Note: the PDK is modified. The flow below ran on IHP SG13G2 with a modified .lib file, in which the cells' delays, pin capacitances and power were randomly rescaled. The results are therefore not those of the original IHP SG13G2. The other PDK files (.lef, .gds, wire RC) are unchanged.

## src/rtl/regfile_pkg.sv

```systemverilog
// Shared constants, register address/data types and the popcount helper
// used by the register file and its scoreboard.
package regfile_pkg;

  localparam int XLEN_DEF  = 32;
  localparam int NREGS_DEF = 32;
  localparam int AW_DEF    = $clog2(NREGS_DEF);
  localparam int POP_MAX   = 1024;
  localparam int POP_W     = $clog2(POP_MAX) + 1;

  typedef logic [AW_DEF-1:0]   regaddr_t;
  typedef logic [XLEN_DEF-1:0] regdata_t;

  // Callers zero-extend their pending vector to POP_MAX bits.
  function automatic logic [POP_W-1:0] popcount(input logic [POP_MAX-1:0] v);
    logic [POP_W-1:0] c;
    c = '0;
    for (int k = 0; k < POP_MAX; k++) c = c + POP_W'(v[k]);
    return c;
  endfunction

endpackage

```

## src/rtl/regfile_scoreboard.sv

```systemverilog
// Per-register pending bits: set on accepted issue, cleared on writeback,
// with WAW alloc stall and a registered count of pending registers.
module regfile_scoreboard
  import regfile_pkg::*;
#(
  parameter int NREGS  = NREGS_DEF,
  parameter int NWRITE = 1,
  parameter int AW     = $clog2(NREGS)
) (
  input  logic                 clk,
  input  logic                 nrst,
  input  logic [NWRITE-1:0]    wen,
  input  logic [NWRITE*AW-1:0] waddr,
  input  logic                 alloc_valid,
  input  logic [AW-1:0]        alloc_addr,
  output logic                 alloc_ready,
  output logic [NREGS-1:0]     pending,
  output logic [AW:0]          pend_cnt
);

  logic [NREGS-1:0]   pending_q, pending_d;
  logic [AW:0]        pend_cnt_q, pend_cnt_d;
  logic [NREGS-1:0]   clr;
  logic [POP_MAX-1:0] pop_in;

  always_comb begin
    clr = '0;
    for (int j = 0; j < NWRITE; j++)
      if (wen[j]) clr[waddr[j*AW +: AW]] = 1'b1;
  end

  // A writeback landing this cycle frees the register for a new producer.
  assign alloc_ready = alloc_valid &&
                       (alloc_addr == '0 || !pending_q[alloc_addr] || clr[alloc_addr]);

  always_comb begin
    pending_d = pending_q & ~clr;
    if (alloc_ready && alloc_addr != '0) pending_d[alloc_addr] = 1'b1;
    pending_d[0] = 1'b0;
    pop_in = '0;
    pop_in[NREGS-1:0] = pending_d;
    pend_cnt_d = (AW+1)'(popcount(pop_in));
  end

  always_ff @(posedge clk) begin
    if (!nrst) begin
      pending_q  <= '0;
      pend_cnt_q <= '0;
    end else begin
      pending_q  <= pending_d;
      pend_cnt_q <= pend_cnt_d;
    end
  end

  assign pending  = pending_q;
  assign pend_cnt = pend_cnt_q;

endmodule

```

## src/rtl/regfile_mp_sb.sv

```systemverilog
// Multi-port register file (x0 hardwired) with integrated scoreboard.
// Define REGFILE_BYPASS_EN for same-cycle writeback-to-read forwarding.
module regfile_mp_sb
  import regfile_pkg::*;
#(
  parameter int XLEN   = XLEN_DEF,
  parameter int NREGS  = NREGS_DEF,
  parameter int NREAD  = 2,
  parameter int NWRITE = 1,
  parameter int AW     = $clog2(NREGS)
) (
  input  logic                   clk,
  input  logic                   nrst,
  input  logic [NREAD*AW-1:0]    raddr,
  output logic [NREAD*XLEN-1:0]  rdata,
  output logic [NREAD-1:0]       rbusy,
  input  logic [NWRITE-1:0]      wen,
  input  logic [NWRITE*AW-1:0]   waddr,
  input  logic [NWRITE*XLEN-1:0] wdata,
  input  logic                   alloc_valid,
  input  logic [AW-1:0]          alloc_addr,
  output logic                   alloc_ready,
  output logic [AW:0]            pend_cnt
);

  logic [XLEN-1:0]  regs_q [1:NREGS-1];
  logic [XLEN-1:0]  regs_d [1:NREGS-1];
  logic [XLEN-1:0]  rd_view [NREGS];
  logic [NREGS-1:0] pending;

  regfile_scoreboard #(
    .NREGS (NREGS),
    .NWRITE(NWRITE),
    .AW    (AW)
  ) u_sb (
    .clk        (clk),
    .nrst       (nrst),
    .wen        (wen),
    .waddr      (waddr),
    .alloc_valid(alloc_valid),
    .alloc_addr (alloc_addr),
    .alloc_ready(alloc_ready),
    .pending    (pending),
    .pend_cnt   (pend_cnt)
  );

  // Ascending port order lets the highest matching port win.
  always_comb begin
    for (int r = 1; r < NREGS; r++) begin
      regs_d[r] = regs_q[r];
      for (int j = 0; j < NWRITE; j++)
        if (wen[j] && waddr[j*AW +: AW] == AW'(r))
          regs_d[r] = wdata[j*XLEN +: XLEN];
    end
  end

  always_ff @(posedge clk) begin
    for (int r = 1; r < NREGS; r++) begin
      if (!nrst) regs_q[r] <= '0;
      else       regs_q[r] <= regs_d[r];
    end
  end

  // Entry 0 reads as a constant; no storage behind it.
  always_comb begin
    rd_view[0] = '0;
    for (int r = 1; r < NREGS; r++) rd_view[r] = regs_q[r];
  end

  for (genvar i = 0; i < NREAD; i++) begin : g_rd
    logic [AW-1:0]   ra;
    logic [XLEN-1:0] rd;
    logic            rb;

    assign ra = raddr[i*AW +: AW];

    always_comb begin
      rd = rd_view[ra];
      rb = pending[ra];
`ifdef REGFILE_BYPASS_EN
      for (int j = 0; j < NWRITE; j++) begin
        if (wen[j] && waddr[j*AW +: AW] == ra) begin
          rd = wdata[j*XLEN +: XLEN];
          rb = alloc_ready && alloc_addr == ra;
        end
      end
`endif
      if (ra == '0) begin
        rd = '0;
        rb = 1'b0;
      end
    end

    assign rdata[i*XLEN +: XLEN] = rd;
    assign rbusy[i]              = rb;
  end

endmodule

```

## config.mk

```make
export PLATFORM = ihp-sg13g2
export DESIGN_NAME = regfile_mp_sb
export DESIGN_NICKNAME = d
export VERILOG_FILES = /design/src/rtl/regfile_pkg.sv /design/src/rtl/regfile_scoreboard.sv /design/src/rtl/regfile_mp_sb.sv
export SDC_FILE = /design/constraint.sdc
export NUM_CORES = 2
export LEC_CHECK = 0
export ABC_AREA = 1
export BUFFER_PORTS_ARGS = -buffer_cell sg13g2_buf_2
export CAP_MARGIN = 0
export CORE_MARGIN = 20
export CORE_UTILIZATION = 60
export CTS_CLUSTER_SIZE = 8
export DETAILED_ROUTE_END_ITERATION = 8
export LIB_FILES = /design/modified/sg13g2_stdcell_typ_1p20V_25C.lib
export PLACE_DENSITY_LB_ADDON = 0.12
export REMOVE_ABC_BUFFERS = 1
export SYNTH_ARGS = -nofsm -noshare
export SYNTH_HDL_FRONTEND = slang
export SYNTH_SLANG_ARGS = --single-unit
```

## constraint.sdc

```tcl
create_clock -name clk -period 2.55 [get_ports clk]
set_input_delay 0.3825 -clock clk [delete_from_list [all_inputs] [get_ports clk]]
set_output_delay 0.3825 -clock clk [all_outputs]
set_load 0.005 [all_outputs]
```

## ihp-sg13g2_excerpts/config.mk

```make
# Some lines of ihp-sg13g2/config.mk
# The design's config.mk overrides what is set with ?=.
export DONT_USE_CELLS += \
sg13g2_lgcp_1 \
sg13g2_sighold \
sg13g2_slgcp_1 \
sg13g2_dfrbp_2
export IO_PLACER_V ?= Metal2
export IO_PLACER_H ?= Metal3
export CORE_MARGIN ?= 17.5
export PLACE_DENSITY ?= 0.65
export MIN_ROUTING_LAYER    ?= Metal2
export MAX_ROUTING_LAYER    ?= Metal5
```

## ihp-sg13g2_excerpts/tech.lef

```lef
# Some lines of ihp-sg13g2/lef/sg13g2_tech.lef
LAYER Metal2
  TYPE ROUTING ;
  DIRECTION VERTICAL ;
  PITCH 0.48 ;
  WIDTH 0.20 ;
END Metal2
LAYER Metal3
  TYPE ROUTING ;
  DIRECTION HORIZONTAL ;
  PITCH 0.42 ;
  WIDTH 0.20 ;
END Metal3
LAYER Metal4
  TYPE ROUTING ;
  DIRECTION VERTICAL ;
  PITCH 0.48 ;
  WIDTH 0.20 ;
END Metal4
LAYER Metal5
  TYPE ROUTING ;
  DIRECTION HORIZONTAL ;
  PITCH 0.42 ;
  WIDTH 0.20 ;
END Metal5
# Some lines of ihp-sg13g2/lef/sg13g2_stdcell.lef
SITE CoreSite
  CLASS CORE ;
  SIZE 0.48 BY 3.78 ;
END CoreSite
```

## ihp-sg13g2_excerpts/setRC.tcl

```tcl
# Some lines of ihp-sg13g2/setRC.tcl
# kohm/um and pF/um, for estimates until the routed wires are extracted.
set_layer_rc -layer Metal2 -resistance 2.53519E-03 -capacitance 1.69121E-04
set_layer_rc -layer Metal3 -resistance 1.54329E-03 -capacitance 1.82832E-04
set_layer_rc -layer Metal4 -resistance 6.31424E-04 -capacitance 1.66454E-04
set_layer_rc -layer Metal5 -resistance 6.84051E-04 -capacitance 8.57431E-05
set_wire_rc -signal -resistance 2.07259E-03 -capacitance 1.73072E-04
set_wire_rc -clock -resistance 2.48603E-03 -capacitance 1.44812E-04
```

## ihp-sg13g2_excerpts/modified/cells.lib

```liberty
/* Modified .lib (not the original IHP SG13G2 values) */
/* An excerpt, not the whole library; the values are the modified ones that the flow read. Cells:
   for some kinds of gate, the type with the most instances after synthesis. Some cells of the worst
   setup path after synthesis are included. Some of that path's arcs have their delay table, with
   only the index points near the path's slews and loads. Further tables are examples, with their
   first few index points only. Everything else is left out. */
/* /design/modified/sg13g2_stdcell_typ_1p20V_25C.lib (modified) */
library (sg13g2_stdcell_typ_1p20V_25C) {
  delay_model : table_lookup;
  capacitive_load_unit (1,pf);
  leakage_power_unit : "1pW";
  time_unit : "1ns";
  voltage_unit : "1V";
  input_threshold_pct_fall : 50;
  input_threshold_pct_rise : 50;
  nom_voltage : 1.2;
  output_threshold_pct_fall : 50;
  output_threshold_pct_rise : 50;
  slew_lower_threshold_pct_fall : 20;
  slew_lower_threshold_pct_rise : 20;
  slew_upper_threshold_pct_fall : 80;
  slew_upper_threshold_pct_rise : 80;
  power_lut_template (POWER_7x7ds1) {
    variable_1 : input_transition_time;
    variable_2 : total_output_net_capacitance;
  }
  lu_table_template (TIMING_DELAY_7x7ds1) {
    variable_1 : input_net_transition;
    variable_2 : total_output_net_capacitance;
  }
  power_lut_template (passive_POWER_7x1ds1) {
    variable_1 : input_transition_time;
  }
  cell (sg13g2_a21oi_1) {
    area : 9.072;
    cell_leakage_power : 125.925;
    pin (Y) {
      direction : "output";
      function : "!((A1*A2)+B1)";
      max_capacitance : 0.3;
      timing () {
        related_pin : "A1";
        timing_sense : negative_unate;
        timing_type : combinational;
        cell_rise (TIMING_DELAY_7x7ds1) {
          index_1 ("0.0186, 0.0966, 0.174");
          index_2 ("0.001, 0.0234");
          values ( \
            "0.0473793, 0.18049", \
            "0.0733743, 0.213274", \
            "0.087604, 0.240837" \
          );
        }
      }
    }
    pin (A1) {
      direction : "input";
      capacitance : 0.00385782;
    }
    pin (A2) {
      direction : "input";
      capacitance : 0.00390335;
    }
    pin (B1) {
      direction : "input";
      capacitance : 0.00368421;
    }
  }
  cell (sg13g2_and3_1) {
    area : 12.7008;
    cell_leakage_power : 126.129;
    pin (X) {
      direction : "output";
      function : "(A*B*C)";
      max_capacitance : 0.3;
      timing () {
        related_pin : "A";
        timing_sense : positive_unate;
        timing_type : combinational;
        cell_rise (TIMING_DELAY_7x7ds1) {
          index_1 ("0.0186, 0.0966, 0.174");
          index_2 ("0.001, 0.0234");
          values ( \
            "0.0647283, 0.119166", \
            "0.087624, 0.142429", \
            "0.104291, 0.160201" \
          );
        }
      }
    }
    pin (A) {
      direction : "input";
      capacitance : 0.00289072;
    }
    pin (B) {
      direction : "input";
      capacitance : 0.00286643;
    }
    pin (C) {
      direction : "input";
      capacitance : 0.00287563;
    }
  }
  cell (sg13g2_buf_1) {
    area : 7.2576;
    cell_leakage_power : 101.492;
    pin (X) {
      direction : "output";
      function : "A";
      max_capacitance : 0.3;
    }
    pin (A) {
      direction : "input";
      capacitance : 0.00255763;
    }
  }
  cell (sg13g2_buf_4) {
    area : 14.5152;
    pin (X) {
      direction : "output";
      function : "A";
      max_capacitance : 1.2;
      timing () {
        related_pin : "A";
        timing_sense : positive_unate;
        timing_type : combinational;
        cell_fall (TIMING_DELAY_7x7ds1) {
          index_1 ("0.0186, 0.0966, 0.174");
          index_2 ("0.001, 0.0936");
          values ( \
            "0.0380912, 0.0772541", \
            "0.0609055, 0.100684", \
            "0.0759602, 0.117011" \
          );
        }
      }
    }
    pin (A) {
      direction : "input";
      capacitance : 0.00418343;
    }
  }
  cell (sg13g2_dfrbpq_1) {
    area : 48.9888;
    cell_leakage_power : 617.724;
    pin (Q) {
      direction : "output";
      function : "IQ";
      max_capacitance : 0.3;
      timing () {
        related_pin : "CLK";
        timing_sense : non_unate;
        timing_type : rising_edge;
        cell_rise (TIMING_DELAY_7x7ds1) {
          index_1 ("0.0186, 0.0966");
          index_2 ("0.001, 0.0234, 0.039");
          values ( \
            "0.0859716, 0.121856, 0.14568", \
            "0.106636, 0.142836, 0.166724" \
          );
        }
      }
    }
    pin (CLK) {
      direction : "input";
      capacitance : 0.0026312;
      internal_power () {
        rise_power (passive_POWER_7x1ds1) {
          index_1 ("0.0186, 0.0966, 0.174");
          values ( \
            "0.0141399, 0.0136454, 0.0136792" \
          );
        }
      }
    }
    pin (D) {
      direction : "input";
      capacitance : 0.00134864;
    }
    pin (RESET_B) {
      direction : "input";
      capacitance : 0.00483233;
    }
    ff (IQ,IQN) {
      clear : "RESET_B'";
      clocked_on : "CLK";
      next_state : "D";
    }
  }
  cell (sg13g2_inv_1) {
    area : 5.4432;
    cell_leakage_power : 69.9336;
    pin (Y) {
      direction : "output";
      function : "!(A)";
      max_capacitance : 0.3;
    }
    pin (A) {
      direction : "input";
      capacitance : 0.00367034;
    }
  }
  cell (sg13g2_inv_8) {
    area : 18.144;
    pin (Y) {
      direction : "output";
      function : "!(A)";
      max_capacitance : 2.4;
      timing () {
        related_pin : "A";
        timing_sense : negative_unate;
        timing_type : combinational;
        cell_rise (TIMING_DELAY_7x7ds1) {
          index_1 ("0.0186, 0.0966");
          index_2 ("0.001, 0.1872");
          values ( \
            "0.0137186, 0.0710874", \
            "0.0252417, 0.106693" \
          );
        }
      }
    }
    pin (A) {
      direction : "input";
      capacitance : 0.0287369;
    }
  }
  cell (sg13g2_nand2_1) {
    area : 7.2576;
    cell_leakage_power : 109.682;
    pin (Y) {
      direction : "output";
      function : "!(A*B)";
      max_capacitance : 0.3;
      timing () {
        related_pin : "A";
        timing_sense : negative_unate;
        timing_type : combinational;
        cell_rise (TIMING_DELAY_7x7ds1) {
          index_1 ("0.0186, 0.0966, 0.174");
          index_2 ("0.001, 0.0234");
          values ( \
            "0.0124949, 0.0477732", \
            "0.0240381, 0.0712321", \
            "0.0297986, 0.0898194" \
          );
        }
      }
      internal_power () {
        related_pin : "B";
        rise_power (POWER_7x7ds1) {
          index_1 ("0.0186, 0.0966");
          index_2 ("0.001, 0.0234, 0.039");
          values ( \
            "0.00182224, 0.00196007, 0.00193701", \
            "0.00167973, 0.0018329, 0.00183776" \
          );
        }
      }
    }
    pin (A) {
      direction : "input";
      capacitance : 0.00354969;
    }
    pin (B) {
      direction : "input";
      capacitance : 0.00366309;
    }
  }
  cell (sg13g2_nor2_1) {
    area : 7.2576;
    cell_leakage_power : 71.3142;
    pin (Y) {
      direction : "output";
      function : "!(A+B)";
      max_capacitance : 0.3;
    }
    pin (A) {
      direction : "input";
      capacitance : 0.00428736;
    }
    pin (B) {
      direction : "input";
      capacitance : 0.00411587;
    }
  }
  cell (sg13g2_nor2_2) {
    area : 10.8864;
    pin (Y) {
      direction : "output";
      function : "!(A+B)";
      max_capacitance : 0.3;
      timing () {
        related_pin : "B";
        timing_sense : negative_unate;
        timing_type : combinational;
        cell_fall (TIMING_DELAY_7x7ds1) {
          index_1 ("0.0186, 0.0966, 0.174, 0.3294");
          index_2 ("0.001, 0.0234, 0.039");
          values ( \
            "0.0154105, 0.0371361, 0.0507428", \
            "0.030134, 0.0678988, 0.0853632", \
            "0.0378938, 0.0880339, 0.110373", \
            "0.0472508, 0.117276, 0.147065" \
          );
        }
      }
    }
    pin (A) {
      direction : "input";
      capacitance : 0.00818268;
    }
    pin (B) {
      direction : "input";
      capacitance : 0.00790209;
    }
  }
  cell (sg13g2_o21ai_1) {
    area : 9.072;
    cell_leakage_power : 219.087;
    pin (Y) {
      direction : "output";
      function : "!((A1+A2)*B1)";
      max_capacitance : 0.3;
      timing () {
        related_pin : "A2";
        timing_sense : negative_unate;
        timing_type : combinational;
        cell_rise (TIMING_DELAY_7x7ds1) {
          index_1 ("0.0186, 0.0966");
          index_2 ("0.001, 0.0234");
          values ( \
            "0.0491264, 0.181746", \
            "0.0738338, 0.211673" \
          );
        }
      }
      internal_power () {
        related_pin : "B1";
        rise_power (POWER_7x7ds1) {
          index_1 ("0.0186, 0.0966, 0.174");
          index_2 ("0.001, 0.0234, 0.039");
          values ( \
            "0.001519, 0.00197964, 0.0019728", \
            "0.00138144, 0.00176794, 0.00180289", \
            "0.00151444, 0.00163819, 0.00176049" \
          );
        }
      }
    }
    pin (A1) {
      direction : "input";
      capacitance : 0.00333783;
    }
    pin (A2) {
      direction : "input";
      capacitance : 0.00330719;
    }
    pin (B1) {
      direction : "input";
      capacitance : 0.00317753;
    }
  }
  cell (sg13g2_or2_1) {
    area : 9.072;
    cell_leakage_power : 173.491;
    pin (X) {
      direction : "output";
      function : "(A+B)";
      max_capacitance : 0.3;
      timing () {
        related_pin : "A";
        timing_sense : positive_unate;
        timing_type : combinational;
        cell_rise (TIMING_DELAY_7x7ds1) {
          index_1 ("0.0186, 0.0966, 0.174");
          index_2 ("0.001, 0.0234, 0.039");
          values ( \
            "0.045657, 0.0990962, 0.134277", \
            "0.0757596, 0.129623, 0.164846", \
            "0.0951726, 0.14974, 0.18493" \
          );
        }
      }
    }
    pin (A) {
      direction : "input";
      capacitance : 0.00227125;
    }
    pin (B) {
      direction : "input";
      capacitance : 0.00211335;
    }
  }
  cell (sg13g2_tiehi) {
    area : 7.2576;
    cell_leakage_power : 62.7114;
    pin (L_HI) {
      direction : "output";
      function : "1";
    }
  }
  cell (sg13g2_xor2_1) {
    area : 14.5152;
    cell_leakage_power : 197.754;
    pin (X) {
      direction : "output";
      function : "(A^B)";
      max_capacitance : 0.3;
      timing () {
        related_pin : "A";
        timing_sense : non_unate;
        timing_type : combinational;
        cell_rise (TIMING_DELAY_7x7ds1) {
          index_1 ("0.0186, 0.0966, 0.174");
          index_2 ("0.001, 0.0234");
          values ( \
            "0.0428701, 0.139187", \
            "0.0637579, 0.16335", \
            "0.0765405, 0.18369" \
          );
        }
      }
    }
    pin (A) {
      direction : "input";
      capacitance : 0.00557291;
    }
    pin (B) {
      direction : "input";
      capacitance : 0.00498154;
    }
  }
}
```

# results with the modified .lib
Use of the excerpt's cells after synthesis
instances and area
  cell                           count  total area (µm²)
  nand2_1                        2521   18296.4
  inv_1                          1642   8937.7
  o21ai_1                        1351   12256.3
  dfrbpq_1                       1028   50360.5
  buf_1                          889    6452.0
  a21oi_1                        512    4644.9
  nor2_1                         116    841.9
  and3_1                         37     469.9
  buf_4                          7      101.6
  inv_8                          5      90.7
  xor2_1                         5      72.6
  nor2_2                         4      43.5
  or2_1                          1      9.1
  tiehi                          1      7.3
  types not in the excerpt (19)  2001   20054.6
  all cells                      10120  122638.9

Cell delays on the worst setup path before layout
Ideal clock, no wire load.

launch
  path type = in2reg
  arrival at the input port = 0.3825 ns

arc by arc
  cell               arc      edge in and out  input transition (ns)  fanout  output load (pF)  arc delay (ns)
  buf_4              A -> X   fall -> fall     0.0000                 6       0.0372            0.0479
  inv_4              A -> Y   fall -> rise     0.0257                 3       0.0155            0.0244
  nand3_1            B -> Y   rise -> fall     0.0207                 1       0.0029            0.0361
  buf_2              A -> X   fall -> fall     0.0277                 5       0.0198            0.0553
  o21ai_1            A2 -> Y  fall -> rise     0.0263                 1       0.0081            0.0938
  nor2_2             B -> Y   rise -> fall     0.0989                 1       0.0068            0.0402
  nand2b_2           B -> Y   fall -> rise     0.0259                 1       0.0070            0.0170
  nand2_2            A -> Y   rise -> fall     0.0178                 1       0.0067            0.0221
  nand2_2            B -> Y   fall -> rise     0.0182                 4       0.0177            0.0266
  nand2_2            A -> Y   rise -> fall     0.0268                 1       0.0282            0.0501
  inv_8              A -> Y   fall -> rise     0.0524                 5       0.0378            0.0321
  nand2_2            A -> Y   rise -> fall     0.0273                 4       0.0165            0.0357
  [... 18 more ...]  -        -                -                      -       -                 -
  inv_2              A -> Y   rise -> fall     0.1118                 2       0.0103            0.0451
  nand2_2            A -> Y   fall -> rise     0.0314                 3       0.0145            0.0243
  nand3_1            A -> Y   rise -> fall     0.0245                 2       0.0103            0.0566
  nand2_2            B -> Y   fall -> rise     0.0595                 2       0.0106            0.0292
  nand2b_2           B -> Y   rise -> fall     0.0232                 2       0.0071            0.0233
  nand2_1            A -> Y   fall -> rise     0.0206                 1       0.0073            0.0228
  nand2_2            B -> Y   rise -> fall     0.0264                 3       0.0138            0.0352
  nand2_2            A -> Y   fall -> rise     0.0289                 1       0.0070            0.0176
  nand2_2            A -> Y   rise -> fall     0.0172                 2       0.0103            0.0262
  nand2_2            A -> Y   fall -> rise     0.0240                 1       0.0070            0.0168
  nand2_2            A -> Y   rise -> fall     0.0155                 1       0.0071            0.0222
  inv_2              A -> Y   fall -> rise     0.0205                 1       0.0013            0.0158

end of the path
  arrival = 2.0027 ns
  required time = 2.4883 ns
  path slack = 0.4856 ns

# results with the modified .lib
==> flow_metrics.py <==
metrics = {
    "run_status": {
        "status": "complete, but fails checks",
        "violations": "max-fanout violations",
    },
    "grt": {
        "grt_antenna_before_repair": 0,
        "grt_pass1_wl_um": 535000,
        "grt_max_degree": 17,
        "grt_pass1_vias": 68500,
        "grt_overflow_total": 0,
        "grt.total_usage_pct": 19.0,
    },
    "setup_path": {
        "path_common_cell": "nand2_2",
        "crit_required_ns": 2.74,
        "crit_slowest_cell": "o21ai_1",
        "rr_endpoint": "u_sb.pend_cnt[4]",
        "critPathMaxFanout": 8,
        "reg2reg_from": "u_sb.pending[15]",
        "critPathMaxStageDelay_ns": 0.24,
        "r2r_cells": 39,
        "path_class": "input port to register",
        "crit_start": "alloc_addr[1]",
        "reg2reg_slack_ns": 0.51,
        "endpoint": "u_sb.pend_cnt[4]",
        "worstPathArrival_ns": 2.53,
        "endpoint_kind": "register",
        "start_kind": "input port",
    },
    "timing": {
        "hold_viol_final": 0,
        "finalSetupViolCount": 0,
        "period_needed_ns": 2.35,
        "period_share_pct": 92.0,
        "clock_skew_ns": 0.00532,
        "drv_fanout": 1,
        "tightest_slew_ns": 0.487,
        "slew_viol_final": 0,
        "whs_ns": 0.204,
        "layout_setup_ws_ns": 0.203,
        "slew_headroom_pct": 80.6,
        "rsz0062_at_grt": "false",
        "clock.fmax_mhz": 426,
    },
    "yosys": {
        "synth_most_common_cell": "nand2_1",
        "yosysTopAreaCell": "dfrbpq_1",
        "ys_top_cells_by_count": "nand2_1, inv_1, o21ai_1",
        "synth.area.top_cells": "dfrbpq_1, nand2_1, o21ai_1",
        "syn_area_um2": 123000,
        "ys_seq_area_share_pct": 41.1,
        "syn_avg_cell_area_um2": 12.1,
        "ys_warn_count": 2,
        "ys_seq_elements": 1028,
        "synth_top_cell_area_share_pct": 41.1,
        "postSynthCellCount": 10100,
        "synth_cell_types": 33,
        "synthFlopType": "dfrbpq_1",
    },
    "route": {
        "dr.pass1.iters": 5,
        "vias_per_cell": 6.33,
        "drt_iter0_markers": 7203,
        "wl_per_cell_um": 31.2,
        "drcViolationCount": 0,
        "drt_wl_total_um": 369000,
        "num_vias": 74700,
        "drtAntennaViolNets": 0,
    },
    "power_and_ir_drop": {
        "p_leak_nw": 4900,
        "irDropWorstVdd_mv": 15.9,
        "p_per_area_nw_per_um2": 366,
    },
    "clock_tree": {
        "cts_hold_buf": 0,
        "cts.clk_slew.worst_paths_ns": 0.01,
        "cts_made_buffers": 178,
        "cts-htree-levels": 5,
        "numClockSinks": 1028,
        "cts_tree": "done",
        "clockBufferDepth": 4,
        "clkLatencyLatePin_ns": 0.25,
        "cts-root-buf": "buf_16",
        "cts_resized": 0,
        "cts_setup_buffers": 0,
    },
    "finish": {
        "fin_cells": 11800,
        "areaGrowthSynthToFinish_pct": 15.9,
        "multiInputGateArea_um2": 56000,
        "nets": 11900,
        "n_fill_cell": 10300,
        "drive_gt1_share_pct": 4.43,
        "ff_latch_area_um2": 50400,
        "diodes": 0,
        "fin_area_um2": 142000,
    },
    "die": {
        "die_area_um2": 242000,
        "io_pins": 129,
        "core_area_um2": 201000,
        "n_tap_cell": 0,
        "dieWidth_um": 492,
        "fp.dieH_um": 492,
        "rows": 118,
        "start_util_pct": 60.9,
    },
    "place": {
        "place_congestion": 0.572,
        "dp_hpwl_um": 286000,
        "place_inst": 11600,
        "dpl-instance-area_um2": 134000,
        "portBuffers": 127,
        "pre_cts_ws_ns": 0.0214,
    },
    "min_path": {
        "min_path_type": "register to register",
    },
    "run": {
        "maxCapViolCount": 0,
    },
}
[power by group]
group	internal, mW	switching, mW
clock	14.4	5.51
sequential	28.4	0.0829
combinational	1.07	2.61
[worst min-delay path by stage]
| stage | startpoint | endpoint | slack (ns) | depth (start not counted) |
|---|---|---|---|---|
| global placement | regs_q[0][867] | regs_q[0][867] | 0.20 | 2 |
| detailed placement | regs_q[0][884] | regs_q[0][884] | 0.20 | 2 |
| floorplan | regs_q[0][889] | regs_q[0][889] | 0.19 | 2 |
| CTS | wdata[4] | regs_q[0][868] | 0.19 | 3 |
| finish | regs_q[0][869] | regs_q[0][869] | 0.20 | 2 |
| global route | wdata[27] | regs_q[0][859] | 0.20 | 3 |
[metrics by stage]
| step | util, % | total power [mW] | TNS [ns] |
|---|---|---|---|
| floorplan | - | 30.5 | -209.12 |
| global placement | 66.5 | 32.1 | 0 |
| detailed placement | 66.5 | 32.2 | 0 |
| CTS | 70.5 | 51.8 | 0 |
| global route | 70.5 | 52.8 | 0 |
| finish | 70.5 | 52.1 | 0 |
[state kept, by name, indices dropped and copies added, names as in the netlist]
name           cells
regs_q           992
u_sb.pend_cnt      5
u_sb.pending      31
[worst max-delay path, delay by kind of cell]
| kind | cells | cell delay, ns |
|---|---|---|
| and+or+nand+nor | 28 | 1.18 |
| buffers and inverters | 9 | 0.55 |
| AOI/OAI and AO/OA | 1 | 0.24 |
| xor gates and xnor gates | 2 | 0.20 |
[routing by layer]
layer	global-route usage [%]	routed length (um)	share of wire (%)	vias to the layer above
Metal1	-	-	-	35300
Metal2	43.1	154000	42	33800
Metal3	31.8	169000	46	5310
Metal4	2.15	42600	12	273
Metal5	0.199	2960	0.80	-
[cells by family after synthesis]
kind of cell           share of synthesized area [%]
AO/OA/AOI/OAI                                   17.1
buffers and inverters                           13.3
flip-flops                                      41.1
other                                         0.0118
AND/OR/NAND/NOR                                 28.4
XOR/XNOR                                      0.0947
[final cells by class]
cell class	instances	share of cell area [%]
clock buffers	180	5.73
flip-flops and latches	1028	35.4
tie cells	1029	5.26
inverters	1667	6.47
multi-input cells	6495	39.4
repair buffers	1412	7.69
[cells in the final DEF, fill, tap and decap left out, drive strengths merged]
cell / netlist / routed
nand2b: 41 / 41
nor3: 13 / 13
nor2b: 4 / 4
o21ai: 1351 / 1351
and3: 37 / 37
xor2: 5 / 5
tiehi: 1 / 1028
nand3: 1343 / 1343
buf: 928 / 1592
nand2: 2568 / 2568
nand4: 138 / 138
nor2: 120 / 120
and2: 15 / 15
dfrbpq: 1028 / 1028
a21oi: 512 / 512
nand3b: 22 / 22
or2: 1 / 1
tielo: 1 / 1
a221oi: 5 / 5
a21o: 317 / 317
xnor2: 3 / 3
inv: 1667 / 1667
Power figures use the tool's default switching activity.
